===== src/rtl/mem_rw_arbiter_if.sv =====
// Request/response handshakes for both core ports plus the backing-memory strobe bus.
// The arbiter uses the slave view; requesters and the memory helper use the master view.
interface mem_rw_arbiter_if;
  logic        p0_req_valid;
  logic        p0_req_ready;
  logic [63:0] p0_req_addr;
  logic        p0_resp_valid;
  logic        p0_resp_ready;
  logic [63:0] p0_resp_rdata;
  logic        p0_resp_err;

  logic        p1_req_valid;
  logic        p1_req_ready;
  logic        p1_req_wen;
  logic [63:0] p1_req_addr;
  logic [63:0] p1_req_wdata;
  logic [7:0]  p1_req_wstrb;
  logic        p1_resp_valid;
  logic        p1_resp_ready;
  logic [63:0] p1_resp_rdata;
  logic        p1_resp_err;

  logic        mem_r_enable;
  logic [63:0] mem_r_index;
  logic [63:0] mem_r_data;
  logic        mem_w_enable;
  logic [63:0] mem_w_index;
  logic [63:0] mem_w_data;
  logic [63:0] mem_w_mask;

  modport slave (
    input  p0_req_valid, p0_req_addr, p0_resp_ready,
    input  p1_req_valid, p1_req_wen, p1_req_addr, p1_req_wdata, p1_req_wstrb, p1_resp_ready,
    input  mem_r_data,
    output p0_req_ready, p0_resp_valid, p0_resp_rdata, p0_resp_err,
    output p1_req_ready, p1_resp_valid, p1_resp_rdata, p1_resp_err,
    output mem_r_enable, mem_r_index, mem_w_enable, mem_w_index, mem_w_data, mem_w_mask
  );

  modport master (
    output p0_req_valid, p0_req_addr, p0_resp_ready,
    output p1_req_valid, p1_req_wen, p1_req_addr, p1_req_wdata, p1_req_wstrb, p1_resp_ready,
    output mem_r_data,
    input  p0_req_ready, p0_resp_valid, p0_resp_rdata, p0_resp_err,
    input  p1_req_ready, p1_resp_valid, p1_resp_rdata, p1_resp_err,
    input  mem_r_enable, mem_r_index, mem_w_enable, mem_w_index, mem_w_data, mem_w_mask
  );
endinterface


===== src/rtl/mem_rw_arbiter.sv =====
// Round-robin two-port controller for the single-port 64-bit backing memory:
// one memory access per transaction, response held until the requester accepts it.
module mem_rw_arbiter #(
  parameter logic [63:0] MEM_BASE  = 64'h0000_0000_8000_0000,
  parameter logic [63:0] MEM_BYTES = 64'h0000_0000_8000_0000
) (
  input  logic             clock,
  input  logic             reset_n,
  mem_rw_arbiter_if.slave  bus
);

  typedef enum logic [1:0] {IDLE, ACCESS, RESP} state_t;

  state_t      state;
  logic        rr_ptr;
  logic        port_q;
  logic        wen_q;
  logic        err_q;
  logic        r_en_q;
  logic        w_en_q;
  logic        resp_valid_q;
  logic [63:0] index_q;
  logic [63:0] wdata_q;
  logic [63:0] mask_q;

  logic        grant0;
  logic        grant1;
  logic [63:0] sel_addr;
  logic [63:0] offset;
  logic        sel_wen;
  logic        in_range;
  logic [63:0] exp_mask;
  logic [63:0] rdata_sel;

  always_comb begin
    grant1   = bus.p1_req_valid & (~bus.p0_req_valid | rr_ptr);
    grant0   = bus.p0_req_valid & ~grant1;
    sel_addr = grant1 ? bus.p1_req_addr : bus.p0_req_addr;
    sel_wen  = grant1 & bus.p1_req_wen;
    offset   = sel_addr - MEM_BASE;
    // Lower bound is tested first, so the offset comparison never sees a wrapped value.
    in_range = (sel_addr >= MEM_BASE) && (offset < MEM_BYTES);
    exp_mask = '0;
    for (int unsigned i = 0; i < 8; i++) begin
      exp_mask[i*8 +: 8] = {8{bus.p1_req_wstrb[i]}};
    end
  end

  // Ready is gated by reset so nothing is granted while reset is held.
  assign bus.p0_req_ready = reset_n & (state == IDLE) & grant0;
  assign bus.p1_req_ready = reset_n & (state == IDLE) & grant1;

  always_ff @(posedge clock or negedge reset_n) begin
    if (!reset_n) begin
      state        <= IDLE;
      rr_ptr       <= 1'b0;
      port_q       <= 1'b0;
      wen_q        <= 1'b0;
      err_q        <= 1'b0;
      r_en_q       <= 1'b0;
      w_en_q       <= 1'b0;
      resp_valid_q <= 1'b0;
      index_q      <= '0;
      wdata_q      <= '0;
      mask_q       <= '0;
    end else begin
      case (state)
        IDLE: begin
          if (grant0 | grant1) begin
            port_q  <= grant1;
            wen_q   <= sel_wen;
            err_q   <= ~in_range;
            index_q <= offset >> 3;
            wdata_q <= grant1 ? bus.p1_req_wdata : '0;
            mask_q  <= grant1 ? exp_mask : '0;
            r_en_q  <= in_range & ~sel_wen;
            w_en_q  <= in_range & sel_wen;
            rr_ptr  <= ~grant1;
            state   <= ACCESS;
          end
        end
        ACCESS: begin
          r_en_q       <= 1'b0;
          w_en_q       <= 1'b0;
          resp_valid_q <= 1'b1;
          state        <= RESP;
        end
        RESP: begin
          if (port_q ? bus.p1_resp_ready : bus.p0_resp_ready) begin
            resp_valid_q <= 1'b0;
            state        <= IDLE;
          end
        end
        default: state <= IDLE;
      endcase
    end
  end

  // Memory read data is registered by the helper, so it is already stable throughout RESP.
  assign rdata_sel = (resp_valid_q & ~wen_q & ~err_q) ? bus.mem_r_data : '0;

  assign bus.p0_resp_valid = resp_valid_q & ~port_q;
  assign bus.p0_resp_rdata = ~port_q ? rdata_sel : '0;
  assign bus.p0_resp_err   = resp_valid_q & ~port_q & err_q;
  assign bus.p1_resp_valid = resp_valid_q & port_q;
  assign bus.p1_resp_rdata = port_q ? rdata_sel : '0;
  assign bus.p1_resp_err   = resp_valid_q & port_q & err_q;

  assign bus.mem_r_enable = r_en_q;
  assign bus.mem_r_index  = index_q;
  assign bus.mem_w_enable = w_en_q;
  assign bus.mem_w_index  = index_q;
  assign bus.mem_w_data   = wdata_q;
  assign bus.mem_w_mask   = mask_q;

endmodule


===== src/flat_wrapper.sv =====
// flat-port wrapper written by rule: the top's interface ports become plain ports
module mem_rw_arbiter_flat 
#(
  parameter logic [63:0] MEM_BASE  = 64'h0000_0000_8000_0000,
  parameter logic [63:0] MEM_BYTES = 64'h0000_0000_8000_0000
)
  (clock, reset_n, bus_p0_req_valid, bus_p0_req_addr, bus_p0_resp_ready, bus_p1_req_valid, bus_p1_req_wen, bus_p1_req_addr, bus_p1_req_wdata, bus_p1_req_wstrb, bus_p1_resp_ready, bus_mem_r_data, bus_p0_req_ready, bus_p0_resp_valid, bus_p0_resp_rdata, bus_p0_resp_err, bus_p1_req_ready, bus_p1_resp_valid, bus_p1_resp_rdata, bus_p1_resp_err, bus_mem_r_enable, bus_mem_r_index, bus_mem_w_enable, bus_mem_w_index, bus_mem_w_data, bus_mem_w_mask);
  mem_rw_arbiter_if bus_i ();
  input  logic clock;
  input  logic reset_n;
  input wire logic [$bits(bus_i.p0_req_valid)-1:0] bus_p0_req_valid;
  input wire logic [$bits(bus_i.p0_req_addr)-1:0] bus_p0_req_addr;
  input wire logic [$bits(bus_i.p0_resp_ready)-1:0] bus_p0_resp_ready;
  input wire logic [$bits(bus_i.p1_req_valid)-1:0] bus_p1_req_valid;
  input wire logic [$bits(bus_i.p1_req_wen)-1:0] bus_p1_req_wen;
  input wire logic [$bits(bus_i.p1_req_addr)-1:0] bus_p1_req_addr;
  input wire logic [$bits(bus_i.p1_req_wdata)-1:0] bus_p1_req_wdata;
  input wire logic [$bits(bus_i.p1_req_wstrb)-1:0] bus_p1_req_wstrb;
  input wire logic [$bits(bus_i.p1_resp_ready)-1:0] bus_p1_resp_ready;
  input wire logic [$bits(bus_i.mem_r_data)-1:0] bus_mem_r_data;
  output wire logic [$bits(bus_i.p0_req_ready)-1:0] bus_p0_req_ready;
  output wire logic [$bits(bus_i.p0_resp_valid)-1:0] bus_p0_resp_valid;
  output wire logic [$bits(bus_i.p0_resp_rdata)-1:0] bus_p0_resp_rdata;
  output wire logic [$bits(bus_i.p0_resp_err)-1:0] bus_p0_resp_err;
  output wire logic [$bits(bus_i.p1_req_ready)-1:0] bus_p1_req_ready;
  output wire logic [$bits(bus_i.p1_resp_valid)-1:0] bus_p1_resp_valid;
  output wire logic [$bits(bus_i.p1_resp_rdata)-1:0] bus_p1_resp_rdata;
  output wire logic [$bits(bus_i.p1_resp_err)-1:0] bus_p1_resp_err;
  output wire logic [$bits(bus_i.mem_r_enable)-1:0] bus_mem_r_enable;
  output wire logic [$bits(bus_i.mem_r_index)-1:0] bus_mem_r_index;
  output wire logic [$bits(bus_i.mem_w_enable)-1:0] bus_mem_w_enable;
  output wire logic [$bits(bus_i.mem_w_index)-1:0] bus_mem_w_index;
  output wire logic [$bits(bus_i.mem_w_data)-1:0] bus_mem_w_data;
  output wire logic [$bits(bus_i.mem_w_mask)-1:0] bus_mem_w_mask;
  assign bus_i.p0_req_valid = bus_p0_req_valid;
  assign bus_i.p0_req_addr = bus_p0_req_addr;
  assign bus_i.p0_resp_ready = bus_p0_resp_ready;
  assign bus_i.p1_req_valid = bus_p1_req_valid;
  assign bus_i.p1_req_wen = bus_p1_req_wen;
  assign bus_i.p1_req_addr = bus_p1_req_addr;
  assign bus_i.p1_req_wdata = bus_p1_req_wdata;
  assign bus_i.p1_req_wstrb = bus_p1_req_wstrb;
  assign bus_i.p1_resp_ready = bus_p1_resp_ready;
  assign bus_i.mem_r_data = bus_mem_r_data;
  assign bus_p0_req_ready = bus_i.p0_req_ready;
  assign bus_p0_resp_valid = bus_i.p0_resp_valid;
  assign bus_p0_resp_rdata = bus_i.p0_resp_rdata;
  assign bus_p0_resp_err = bus_i.p0_resp_err;
  assign bus_p1_req_ready = bus_i.p1_req_ready;
  assign bus_p1_resp_valid = bus_i.p1_resp_valid;
  assign bus_p1_resp_rdata = bus_i.p1_resp_rdata;
  assign bus_p1_resp_err = bus_i.p1_resp_err;
  assign bus_mem_r_enable = bus_i.mem_r_enable;
  assign bus_mem_r_index = bus_i.mem_r_index;
  assign bus_mem_w_enable = bus_i.mem_w_enable;
  assign bus_mem_w_index = bus_i.mem_w_index;
  assign bus_mem_w_data = bus_i.mem_w_data;
  assign bus_mem_w_mask = bus_i.mem_w_mask;
  mem_rw_arbiter #(.MEM_BASE(MEM_BASE), .MEM_BYTES(MEM_BYTES)) u_core (.clock(clock), .reset_n(reset_n), .bus(bus_i));
endmodule

===== config.mk =====
export PLATFORM = asap7
export DESIGN_NAME = mem_rw_arbiter_flat
export DESIGN_NICKNAME = d
export VERILOG_FILES = /design/src/rtl/mem_rw_arbiter_if.sv /design/src/rtl/mem_rw_arbiter.sv /design/src/flat_wrapper.sv
export SDC_FILE = /design/constraint.sdc
export NUM_CORES = 1
export LEC_CHECK = 0
export BUFFER_PORTS_ARGS = -buffer_cell BUFx2_ASAP7_75t_R
export CAP_MARGIN = 5
export CELL_PAD_IN_SITES_DETAIL_PLACEMENT = 0
export CELL_PAD_IN_SITES_GLOBAL_PLACEMENT = 1
export CORE_MARGIN = 3
export CORE_UTILIZATION = 28
export CORNER = BC
export DETAILED_ROUTE_END_ITERATION = 6
export GPL_TIMING_DRIVEN = 1
export PLACE_DENSITY = 0.77
export RECOVER_POWER = 100
export SLEW_MARGIN = 20
export SYNTH_ARGS = -nofsm -noshare
export SYNTH_HDL_FRONTEND = slang
export SYNTH_SLANG_ARGS = --single-unit

===== constraint.sdc =====
# times in ps, capacitances in fF
create_clock -name clock -period 460 [get_ports clock]
set_clock_uncertainty 20 [all_clocks]
set_input_delay 23 -clock clock [delete_from_list [all_inputs] [get_ports clock]]
set_output_delay 23 -clock clock [all_outputs]
set_load 1 [all_outputs]

# == After elaboration in Yosys (flattened, before gate mapping) ==
# Index checks and enable logic that the tools add are counted.
# word_totals
input_bits,271
latchBits,0
elab_cells,65
mem_bits_rw,0
rom_bits,0
n_memories,0
regBits,198
output_inout_bits,392
# classes
addsub,1
n_shift,0
muxes,16
n_div,0
order_cmp,2
bitwise_logic,23
n_eq_ne,4
n_reduce_logical,8
mul,0
# ops
cell,n
$mux 64,6
$ge 64x32->1 const B,1
$lt 64x32->1 const B,1
$sub 64x32->64 const B,1
$and 1x1->1,14
$reduce_and 2->1,4
$not 1->1,7
$pmux 1 s2,3
$pmux 2 s3,1
$mux 1,4
$mux 2,2
$reduce_bool 2->1,2
$eq 2x1->1 const B,1
$eq 2x2->1 const B,1
$logic_not 2->1,1
$ne 2x1->1 const B,1
$ne 2x2->1 const B,1
$or 1x1->1,2
$logic_and 1x1->1,1

# == Logic depth before layout (Yosys ltp) ==
# Gate-level depths: netlist of the first run.
# depth
ltp_word,10
ltp_mapped,11
depth_no_buf,9

# == Least setup slack after synthesis of the first run ==
# Ideal clock, no wire load.
# synth_path
kind,reg2reg
startpoint,register u_core.rr_ptr
endpoint,register u_core.r_en_q (netlist: u_core.bus.mem_r_enable)
period_less_slack_ps,346.2
path_stages_with_launch,10
setup_slack_ps,113.8
required_time_ps,424.4
n_path_buf,0
setup_time_ps,15.6
arrival_ps,310.6
path_cell_list,DFFASRHQNx1 > AND2x4 > OR5x1 > AOI22x1 > AND3x1 > XNOR2x2 > OR5x1 > OR5x1 > OR5x1 > OAI22x1
# synth_between
elab_chain_cells,9
elab_cells_between_ends,17
classes_between,add/sub (1); order compare (2); eq/ne (1); mux (3); bitwise (8); reduce/logical (2)
# synth_lines
element,line_no,source
from (decl),mem_rw_arbiter.sv:15,logic rr_ptr;
from (signal assigned),mem_rw_arbiter.sv:78,rr_ptr <= ~grant1;
$or 1x1->1 *,mem_rw_arbiter.sv:36,grant1 = bus.p1_req_valid & (~bus.p0_req_valid | rr_ptr);
$and 1x1->1 *,mem_rw_arbiter.sv:36,
$mux 64,mem_rw_arbiter.sv:38,sel_addr = grant1 ? bus.p1_req_addr : bus.p0_req_addr;
$sub 64x32->64,mem_rw_arbiter.sv:40,offset = sel_addr - MEM_BASE;
$lt 64x32->1,mem_rw_arbiter.sv:42,in_range = (sel_addr >= MEM_BASE) && (offset < MEM_BYTES);
$logic_and 1x1->1,mem_rw_arbiter.sv:42,
$and 1x1->1,mem_rw_arbiter.sv:76,r_en_q <= in_range & ~sel_wen;
$mux 1,mem_rw_arbiter.sv:69,if (grant0 | grant1) begin
$pmux 1 s2,mem_rw_arbiter.sv:67,case (state)
to (signal assigned),mem_rw_arbiter.sv:76,
to (decl),mem_rw_arbiter.sv:19,logic r_en_q;
# Mark *: on every way between the ends. The rest lies on a longest branch, timed or not. The select of a mux whose other input is x is not followed.
# A chain may end at the register's enable or synchronous reset.

# == Worst setup path after layout of the first run ==
# Ends and elaborated chain as after synthesis.

==> impl_metrics.py, run 1 <==
metrics = {
    "clocking": {
        "cts.sinks": 142,
        "clk_pin_slew_ps": 17,
        "cts_resized": 0,
        "clk_latency_ps": 59,
        "cts-root-buf": "BUFx8",
        "cts_setup_buffers": 0,
        "htreeDepth": 4,
        "cts_made_buffers": 17,
        "cts_tree": "built",
        "hold_buffers": 371,
        "clockBufferDepth": 2,
    },
    "timing": {
        "hold_slack_ps": -0.7000,
        "hold_viol": 1,
        "fmax_ghz": 2.445,
        "maxSlewHeadroom_pct": 11.74,
        "slew_viol_final": 0,
        "setup_viol": 0,
        "setup_tns_ps": 0,
        "worstMarginPinSlew_ps": 282.4,
        "setup_slack_ps": 50.93,
        "min_period_ps": 409.1,
        "fin_crit_sh_pct": 88.93,
        "rsz0062_at_grt": "false",
    },
    "routing": {
        "avgRoutedWirePerCell_um": 2.828,
        "remaining_drc_errors": 0,
        "num_vias": 14850,
        "wl_mm": 6.712,
        "firstDrtPassIters": 4,
        "dr_wl_m4_mm": 1.176,
        "antenna_left": 0,
        "route.m3.wl_mm": 2.854,
        "drt_iter0_drc": 311,
        "m2_length_mm": 2.037,
        "vias_per_cell": 6.259,
    },
    "placement": {
        "port_buffers": 650,
        "place_congestion": 0.5859,
        "place_hpwl_mm": 5.216,
        "post-place-ws_ps": 84.32,
        "place_inst": 1813,
    },
    "pwr": {
        "p_total_w": 0.003170,
        "p_per_area_mw_per_mm2": 14200,
        "max-vdd-ir-drop_uv": 7259,
        "leakagePower_nw": 120.7,
    },
    "synth": {
        "netlist_top_cells_area": "DFFASRHQNx1 (41%), AND2x2 (11%), BUFx2 (10%), AO22x1 (7.2%), AO21x1 (5.9%)",
        "postSynthCellCount": 1032,
        "post-synth-top-area-fraction_pct": 41.10,
        "synth_cell_types": 36,
        "yosysSeqAreaShare_pct": 41.10,
        "synth_top_area_cell": "DFFASRHQNx1",
        "ys_ff_latch": 142,
        "avgSynthCellArea_sq_um": 0.1269,
        "yosys_warnings": 1,
        "syn-cell-area_sq_um": 131.0,
    },
    "final_layout": {
        "drive_above_1_share_pct": 65.60,
        "n_antenna_cell": 0,
        "finalNonFillerCells": 2373,
        "areaGrowthSynthToFinish_pct": 70.52,
        "layout.nets": 2473,
        "final_core_util_pct": 48.47,
    },
    "worst_setup_path": {
        "start_kind": "flop",
        "end_kind": "flop",
        "path_max_fanout": 21,
        "cp.arrival_ps": 432,
        "crit_required_ps": 483,
        "slowest_stage": "DFFASRHQNx1",
        "reg2regPathDepth": 11,
        "crit_path_max_incr_delay_ps": 54,
        "timing_worst_setup_path_type": "reg2reg",
        "path_cells": "NAND2x1 > BUFx2 > AND3x1 > AO211x2 > OR3x1 > OR2x2 > XNOR2x2 > OR3x1 > OR5x1 > OAI22x1 > BUFx2",
    },
    "global_route": {
        "grt.overflow.total": 0,
        "track_usage_pct": 9.713,
        "grt_pass1_vias": 13040,
        "grt_pass1_wl_mm": 8.939,
        "grt_max_degree": 101,
    },
    "hold_path": {
        "hold_depth": 6,
        "hold_path.class": "in2reg",
    },
    "job": {
        "cap_violations": 0,
    },
    "outcome": {
        "violations": "negative hold slack",
        "status": "complete, but fails checks",
    },
    "die": {
        "die_x_um": 27.63,
        "io_pins": 663,
        "dieArea_sq_um": 763.2,
        "fp.coreArea_sq_um": 460.7,
        "rows": 79,
        "die_y_um": 27.63,
        "initial_core_util_pct": 28.42,
    },
}
==> routing by layer <==
| metal | global-route usage, % | vias up |
|---|---|---|
| M1 | - | 5456 |
| M6 | 0.1655 | 4 |
| M2 | 17.37 | 7731 |
| M5 | 5.353 | 4 |
| M3 | 17.65 | 1315 |
| M4 | 7.814 | 343 |
| M7 | 0 | - |
==> critical path, delay by kind of cell (launching register included) <==
kind | cells | cell delay [ps]
flops | 1 | 54
xor+xnor | 1 | 26
simple gates | 6 | 184
compound gates | 2 | 43
buf+inv | 2 | 59
==> power breakdown <==
group          leakage, nW  total, W  internal (W)  switching (W)
combinational         98.0   0.00174      0.000924       0.000819
sequential            16.0  0.000807      0.000725      0.0000818
clock                 6.71  0.000620      0.000366       0.000254
==> layout by cell type, fill, tap and decap left out, types with 21 or more instances in the layout <==
cell type    count
XNOR2x2         21
OR3x1           21
TIEHIx1        142
INVx1          143
BUFx2         1188
AND2x2         167
AO21x1          89
AO32x1          29
AO22x1          72
OA21x2          21
NAND2x1         29
AND3x1          31
DFFASRHQNx1    142
==> Yosys cell counts, drive strengths merged <==
library cell,n
AND2,168
AND3,31
AND4,3
AO21,89
AO211,1
AO22,73
AO221,1
AO32,29
AOI21,14
AOI211,1
AOI22,3
BUF,186
DFFASRHQN,142
INV,144
NAND2,29
NAND3,1
NOR2,4
OA21,21
OA31,1
OAI21,3
OAI22,3
OR2,13
OR3,21
OR4,16
OR5,7
TIEHI,1
TIELO,1
XNOR2,23
XOR2,3
==> flip-flops by register name, indices dropped and copies added, names as in the netlist <==
register,cells
u_core.rr_ptr,1
u_core.state,2
u_core.resp_valid_q,1
u_core.bus.mem_r_index,61
u_core.bus.mem_r_enable,1
u_core.bus.mem_w_mask,8
u_core.err_q,1
u_core.bus.mem_w_data,64
u_core.wen_q,1
u_core.bus.mem_w_enable,1
u_core.port_q,1
==> worst paths after layout <==
path                                              from                                endpoint  slack (ps)
min reg2reg                u_core.state[0]$_DFFE_PN0P_             u_core.state[1]$_DFFE_PN0P_          27
max                          u_core.rr_ptr$_DFFE_PN0P_     u_core.bus.mem_r_enable$_DFFE_PN0P_          51
max reg2reg                  u_core.rr_ptr$_DFFE_PN0P_     u_core.bus.mem_r_enable$_DFFE_PN0P_          51
min                               bus_p1_req_wdata[20]   u_core.bus.mem_w_data[20]$_DFFE_PN0P_        -0.7
min in group asynchronous                      reset_n  u_core.bus.mem_r_index[11]$_DFFE_PN0P_           9
max in group asynchronous                      reset_n   u_core.bus.mem_w_data[47]$_DFFE_PN0P_         321
==> layout make-up <==
| class | count | area, sq um |
|---|---|---|
| tap | 158 | 4.607 |
| tie | 148 | 6.474 |
| inverter | 144 | 6.313 |
| sequential | 142 | 53.83 |
| multi-input combinational | 558 | 56.98 |
| fill | 2238 | 237.4 |
| clock inverter | 14 | 2.756 |
| clock buffer | 18 | 5.482 |
| timing repair buffer | 1191 | 86.87 |
==> metrics by stage <==
| stage | area [sq um] | hold WS [ps] |
|---|---|---|
| floorplan | 137.3 | -13.90 |
| detailed placement | 176.9 | 13.11 |
| global route | 223.3 | -2.416 |
| global placement | 176.9 | 12.35 |
| CTS | 212.2 | -18.70 |
| finish | 223.3 | -0.7000 |
==> cells by family after synthesis <==
kind of cell	after synthesis	synth area share (%)
simple gates	293	20.05
buf+inv	330	15.31
xor+xnor	26	3.206
flops	142	41.10
other cells	2	0.06680
compound gates	239	20.26
Power figures use the tool's default switching activity.
==> run 2: changes to the inputs <==
ABC_AREA = 1   (was unset)
PLACE_DENSITY = 0.74   (was 0.77)
==> run 2 against run 1 <==
The flow now finishes without violations. Combinational power increased by 43%. Sequential cell count unchanged. Global-route usage increased by 0.17 points. First-iteration DRC count increased by 10%. Maximum frequency decreased by 3.3%. Non-clock buffer count increased by 20. Cell count increased by 12%. Total power increased by 27%. Synthesized area increased by 18%. Via count increased by 14%. Synthesized cell count increased by 25%. Largest cell class unchanged.
==> impl_metrics.py, run 2 <==
metrics = {
    "pwr": {
        "p_per_area_mw_per_mm2": 16200,
        "max-vdd-ir-drop_uv": 4532,
        "leakagePower_nw": 127.9,
    },
    "worst_setup_path": {
        "end_kind": "flop",
        "slowest_stage": "BUFx2",
        "path_max_fanout": 29,
        "worstReg2RegStart": "u_core.rr_ptr$_DFFE_PN0P_",
        "crit_path_max_incr_delay_ps": 58,
        "crit_end": "u_core.bus.mem_r_enable$_DFFE_PN0P_",
        "timing.rr.end": "u_core.bus.mem_r_enable$_DFFE_PN0P_",
        "reg2regPathDepth": 18,
        "start_kind": "flop",
        "cpMostUsedCell": "NAND2x1",
        "reg2reg_slack_ps": 37,
        "cp.arrival_ps": 446,
        "critPathLaunch": "u_core.rr_ptr$_DFFE_PN0P_",
        "path_cells": "NAND2x2 > NAND2x1 > BUFx2 > NAND2x1 > NAND2x1 > NAND2x1 > NOR2x1 > NAND2x1 > NOR2x1 > NAND2x1 > XOR2x2 > NAND2x1 > NOR2x1 > NAND2x1 > NOR2x1 > NAND2x1 > OAI21x1 > BUFx2",
        "crit_required_ps": 483,
        "timing_worst_setup_path_type": "reg2reg",
    },
    "synth": {
        "synthTopCellsByCount": "INVx1 (202), BUFx2 (193), NAND2x1 (153)",
        "netlist_top_cells_area": "DFFASRHQNx1 (35%), BUFx2 (9.1%), NAND2x1 (8.6%), AND3x1 (7.9%), NOR2x1 (7.0%)",
        "ys.flop_type": "DFFASRHQNx1",
        "postSynthCellCount": 1286,
        "yosysSeqAreaShare_pct": 34.70,
        "syn-cell-area_sq_um": 155.1,
        "yosysMostFrequentCell": "INVx1",
        "avgSynthCellArea_sq_um": 0.1206,
        "synth_top_area_cell": "DFFASRHQNx1",
        "post-synth-top-area-fraction_pct": 34.70,
        "yosys_warnings": 1,
        "synthArstFlopShare_pct": 100.0,
        "ys_ff_latch": 142,
        "synth_cell_types": 29,
    },
    "routing": {
        "firstDrtPassIters": 7,
        "remaining_drc_errors": 0,
        "wl_mm": 7.897,
        "num_vias": 16940,
        "drt_iter0_drc": 343,
        "antenna_left": 0,
        "vias_per_cell": 6.403,
        "avgRoutedWirePerCell_um": 2.985,
    },
    "final_layout": {
        "layout.nets": 2732,
        "areaGrowthSynthToFinish_pct": 60.38,
        "nFillCells": 2672,
        "n_antenna_cell": 0,
        "finalNonFillerCells": 2646,
        "largest_reg_flops": 64,
        "final_core_util_pct": 45.62,
        "drive_above_1_share_pct": 51.78,
        "mostFrequentLayoutCells": "BUFx2 (1203), INVx1 (202), NAND2x1 (155)",
        "mostFrequentLayoutCell": "BUFx2",
    },
    "clocking": {
        "htreeDepth": 4,
        "cts_made_buffers": 17,
        "clk_pin_slew_ps": 11,
        "cts_tree": "built",
        "cts.sinks": 142,
        "cts-root-buf": "BUFx8",
        "clk_latency_ps": 61,
        "clockBufferDepth": 2,
        "cts_resized": 0,
    },
    "die": {
        "dieArea_sq_um": 872.6,
        "rows": 86,
        "die_y_um": 29.54,
        "die_x_um": 29.54,
        "io_pins": 663,
        "fp.coreArea_sq_um": 545.4,
        "initial_core_util_pct": 28.44,
    },
    "placement": {
        "port_buffers": 650,
        "place_congestion": 0.6300,
        "place_inst": 2067,
        "place_hpwl_mm": 6.138,
    },
    "timing": {
        "setup_tns_ps": 0,
        "fmax_ghz": 2.365,
        "min_period_ps": 422.9,
        "maxSlewHeadroom_pct": 0.7026,
        "setup_viol": 0,
        "worstMarginPinSlew_ps": 317.8,
        "rsz0062_at_grt": "false",
        "slew_viol_final": 0,
        "hold_viol": 0,
        "fin_crit_sh_pct": 91.92,
    },
    "job": {
        "cap_violations": 0,
    },
    "global_route": {
        "grt_max_degree": 99,
        "grt_pass1_vias": 14870,
        "grt.overflow.total": 0,
        "track_usage_pct": 9.887,
        "grt_pass1_wl_mm": 10.24,
    },
    "outcome": {
        "status": "complete, no violations",
    },
    "hold_path": {
        "hold_path.class": "in2reg",
    },
}
==> run 2: worst min path at each step <==
| stage | startpoint | end | slack [ps] | depth (start not counted) |
|---|---|---|---|---|
| final | bus_p1_req_wdata[60] | u_core.bus.mem_w_data[60]$_DFFE_PN0P_ | 2 | 6 |
| after global routing | bus_p1_req_wdata[16] | u_core.bus.mem_w_data[16]$_DFFE_PN0P_ | -1 | 6 |
| after floorplan | reset_n | u_core.bus.mem_r_enable$_DFFE_PN0P_ | -14 | 0 |
| after CTS | bus_p1_req_addr[18] | u_core.bus.mem_r_index[15]$_DFFE_PN0P_ | -29 | 3 |
| after global placement | bus_p1_req_wdata[2] | u_core.bus.mem_w_data[2]$_DFFE_PN0P_ | 17 | 2 |
| after detailed placement | bus_p1_req_wdata[51] | u_core.bus.mem_w_data[51]$_DFFE_PN0P_ | 17 | 2 |
==> run 2: repair_timing <==
item | CTS | global route
setup buffers | 0 | 0
hold buffers | 423 | 122
endpoints found under the hold margin | 169 | 82
==> run 2: cell type report <==
type	instances	area [sq um]	share of cell area, %
timing repair buffer	1211	88.75	35.67
multi-input combinational	737	77.43	31.12
sequential	142	53.83	21.63
inverter	204	8.967	3.604
tie	148	6.474	2.602
clock buffer	19	5.657	2.274
tap	172	5.016	2.016
clock inverter	13	2.697	1.084
==> run 2: per-layer routing <==
layer	track usage, %	part of all wire, %	up-vias	routed length (um)
M1	-	-	6228	-
M2	17.65	30	8823	2396
M3	18.90	44	1453	3493
M4	6.726	16	435	1239
M5	5.564	9.7	4	766
M6	0	0.013	0	1
M7	0	0	-	0
==> run 2: cells by family (layout without fill, tap and decap cells) <==
| family | count (synthesis) | in the layout | synth area share [%] |
|---|---|---|---|
| other | 2 | 148 | 0.05639 |
| and+or+nand+nor | 518 | 518 | 32.96 |
| AOI/OAI and AO/OA | 210 | 210 | 16.06 |
| DFF | 142 | 142 | 34.70 |
| buffers and inverters | 405 | 1447 | 15.30 |
| xor gates and xnor gates | 9 | 9 | 0.9304 |
==> run 2: stage by stage <==
stage	hold WS (ps)	setup slack, ps	power (W)	area [sq um]
global route	-1.408	19.96	0.004187	248.8
CTS	-29.40	55.01	0.003957	240.0
floorplan	-13.90	120.6	0.002295	161.5
global placement	16.67	79.26	0.002974	200.8
detailed placement	16.77	74.29	0.002978	200.8
finish	2.145	37.15	0.004030	248.8
==> run 2: worst max-delay path, delay by kind of cell, from the launching register on <==
kind,cells,cell delay (ps)
simple gates,14,210
buf+inv,2,72
flops,1,52
xor+xnor,1,33
compound gates,1,10
==> run 2: power by group <==
part | leakage, nW | internal (W) | switching [W]
clock network | 6.83 | 0.000375 | 0.000257
logic | 105 | 0.00121 | 0.00127
registers | 15.9 | 0.000791 | 0.000124
total | 128 | 0.00238 | 0.00165
==> run 3: changes to the inputs <==
clock period = 494 ps   (was 460 ps; I/O delays follow)
==> run 3 against run 2 <==
Die area unchanged. Total power down 7.5%. Non-clock buffer count down 28. Sequential share of layout area up 0.15 points. Register-to-register slack better by 43 ps. Sequential cell count unchanged. Cell count down 1.1%. Combinational power down 8.1%. Utilization down 0.32 points. Critical path depth down 11. First-iteration DRC count down 2.6%. Global-route usage about the same. Largest cell class unchanged.
==> impl_metrics.py, run 3 (synthesis results as in run 2) <==
metrics = {
    "final_layout": {
        "final_core_util_pct": 45.30,
        "multiInputGateArea_sq_um": 77.32,
        "n_antenna_cell": 0,
        "nFillCells": 2705,
        "drive_above_1_share_pct": 51.14,
        "mostFrequentLayoutCells": "BUFx2 (1177), INVx1 (202), NAND2x1 (155)",
        "seqCellArea_sq_um": 53.83,
        "largest_reg_flops": 64,
        "mostFrequentLayoutCell": "BUFx2",
        "areaGrowthSynthToFinish_pct": 59.24,
        "layout.nets": 2704,
    },
    "worst_setup_path": {
        "critPathLaunch": "u_core.rr_ptr$_DFFE_PN0P_",
        "timing_worst_setup_path_type": "reg2out",
        "crit_family": "simple AND/OR/NAND/NOR gates",
        "cp.arrival_ps": 384,
        "end_kind": "output port",
        "crit_path_max_incr_delay_ps": 85,
        "cpMostUsedCell": "NAND2x2",
        "slowest_stage": "NOR2x1",
        "crit_required_ps": 449,
        "worstReg2RegStart": "u_core.rr_ptr$_DFFE_PN0P_",
        "path_buf_inv": 3,
        "start_kind": "flop",
        "path_cells": "NAND2x2 > NAND2x2 > BUFx3 > NOR2x1 > BUFx16f > AND2x2 > BUFx2",
        "path_max_fanout": 41,
    },
    "clocking": {
        "cts_setup_buffers": 0,
        "htreeDepth": 4,
        "clk_pin_slew_ps": 14,
        "hold_buffers": 420,
        "cts_resized": 0,
        "cts_made_buffers": 17,
        "cts-root-buf": "BUFx8",
        "clockBufferDepth": 2,
        "cts.sinks": 142,
        "cts_tree": "built",
        "clk_latency_ps": 59,
    },
    "global_route": {
        "track_usage_pct": 9.865,
        "grt.overflow.total": 0,
        "grt_pass1_wl_mm": 10.22,
        "grt_pass1_vias": 14800,
        "grt_max_degree": 103,
    },
    "hold_path": {
        "hold_path.class": "in2reg",
        "holdCritStartpoint": "bus_p1_req_wdata[8]",
    },
    "timing": {
        "min_period_ps": 428.8,
        "maxSlewHeadroom_pct": 8.239,
        "hold_slack_ps": 2.702,
        "slew_viol_final": 0,
        "fin_crit_sh_pct": 86.80,
        "fmax_ghz": 2.332,
        "worstMarginPinSlew_ps": 293.6,
        "hold_viol": 0,
        "setup_viol": 0,
        "setup_tns_ps": 0,
        "rsz0062_at_grt": "false",
    },
    "routing": {
        "firstDrtPassIters": 4,
        "num_vias": 16590,
        "antenna_left": 0,
        "route.m3.wl_mm": 3.401,
        "drt_iter0_drc": 334,
        "remaining_drc_errors": 0,
        "dr_wl_m4_mm": 1.280,
        "m2_length_mm": 2.355,
        "avgRoutedWirePerCell_um": 2.971,
        "wl_mm": 7.778,
        "vias_per_cell": 6.337,
    },
    "placement": {
        "port_buffers": 650,
        "place_congestion": 0.6246,
        "place_hpwl_mm": 6.110,
    },
    "outcome": {
        "status": "complete, no violations",
    },
    "job": {
        "cap_violations": 0,
    },
    "pwr": {
        "p_per_area_mw_per_mm2": 15090,
        "max-vdd-ir-drop_uv": 4430,
        "p_total_w": 0.003728,
        "leakagePower_nw": 126.8,
    },
    "die": {
        "rows": 86,
        "die_y_um": 29.54,
        "dieArea_sq_um": 872.6,
        "fp.coreArea_sq_um": 545.4,
        "initial_core_util_pct": 28.44,
        "io_pins": 663,
        "die_x_um": 29.54,
    },
}
==> run 3: changes by cell type in the layout (fill, tap and decap cells not counted), sizes merged <==
cell / change
INV: -2
CKINVDC: +1
BUF: -27
==> run 3: worst reg2reg max path: stages, from the launching register on <==
cell and delay (ps):
DFFASRHQNx1 52, NAND2x2 21, BUFx6f 43, NAND3x1 29, NAND2x1 27, NOR2x2 21
NAND2x1 26, NOR2x1 33, AND2x2 34, NAND2x1 12, NAND2x1 12, NOR2x1 11
NAND2x1 9, NOR3x1 11, NAND2x1 12, OAI21x1 10, BUFx2 14
==> run 3: layer usage <==
layer  global-route usage (%)  vias to the layer above
M7                          0                        -
M6                          0                        0
M5                      5.368                        2
M4                      6.969                      414
M3                      18.85                     1353
M2                      17.54                     8648
M1                          -                     6172
==> run 3: cell type report <==
class,instances,share of cell area (%)
Multi-Input combinational cell,737,31.30
Clock buffer,20,2.366
Tap cell,172,2.030
Sequential cell,142,21.79
Clock inverter,12,1.133
Tie cell,148,2.620
Inverter,204,3.629
Timing Repair Buffer,1183,35.14
==> run 3: final timing paths <==
path | slack, ps | cells past startpoint | endpoint
max | 65 | 7 | bus_p1_req_ready
min | 3 | 6 | u_core.bus.mem_w_data[8]$_DFFE_PN0P_
max reg2reg | 81 | 16 | u_core.bus.mem_r_enable$_DFFE_PN0P_
min reg2reg | 18 | 1 | u_core.wen_q$_DFFE_PN0P_
max in group asynchronous | 349 | 5 | u_core.bus.mem_r_index[8]$_DFFE_PN0P_
min in group asynchronous | 10 | 5 | u_core.bus.mem_w_data[51]$_DFFE_PN0P_
==> run 3: report_power, final <==
group          internal, W  switching (W)
clock             0.000360       0.000237
combinational      0.00111        0.00117
sequential        0.000736       0.000115
total              0.00220        0.00152
==> run 3: metrics by stage <==
stage               worst slack (ps)  instance area, sq um  cells
global placement               99.17                 200.7   2065
global route                   48.97                 247.1   2618
CTS                            56.63                 239.9   2517
finish                         65.19                 247.1   2618
floorplan                      154.6                 161.5   1432
detailed placement             97.61                 200.7   2065
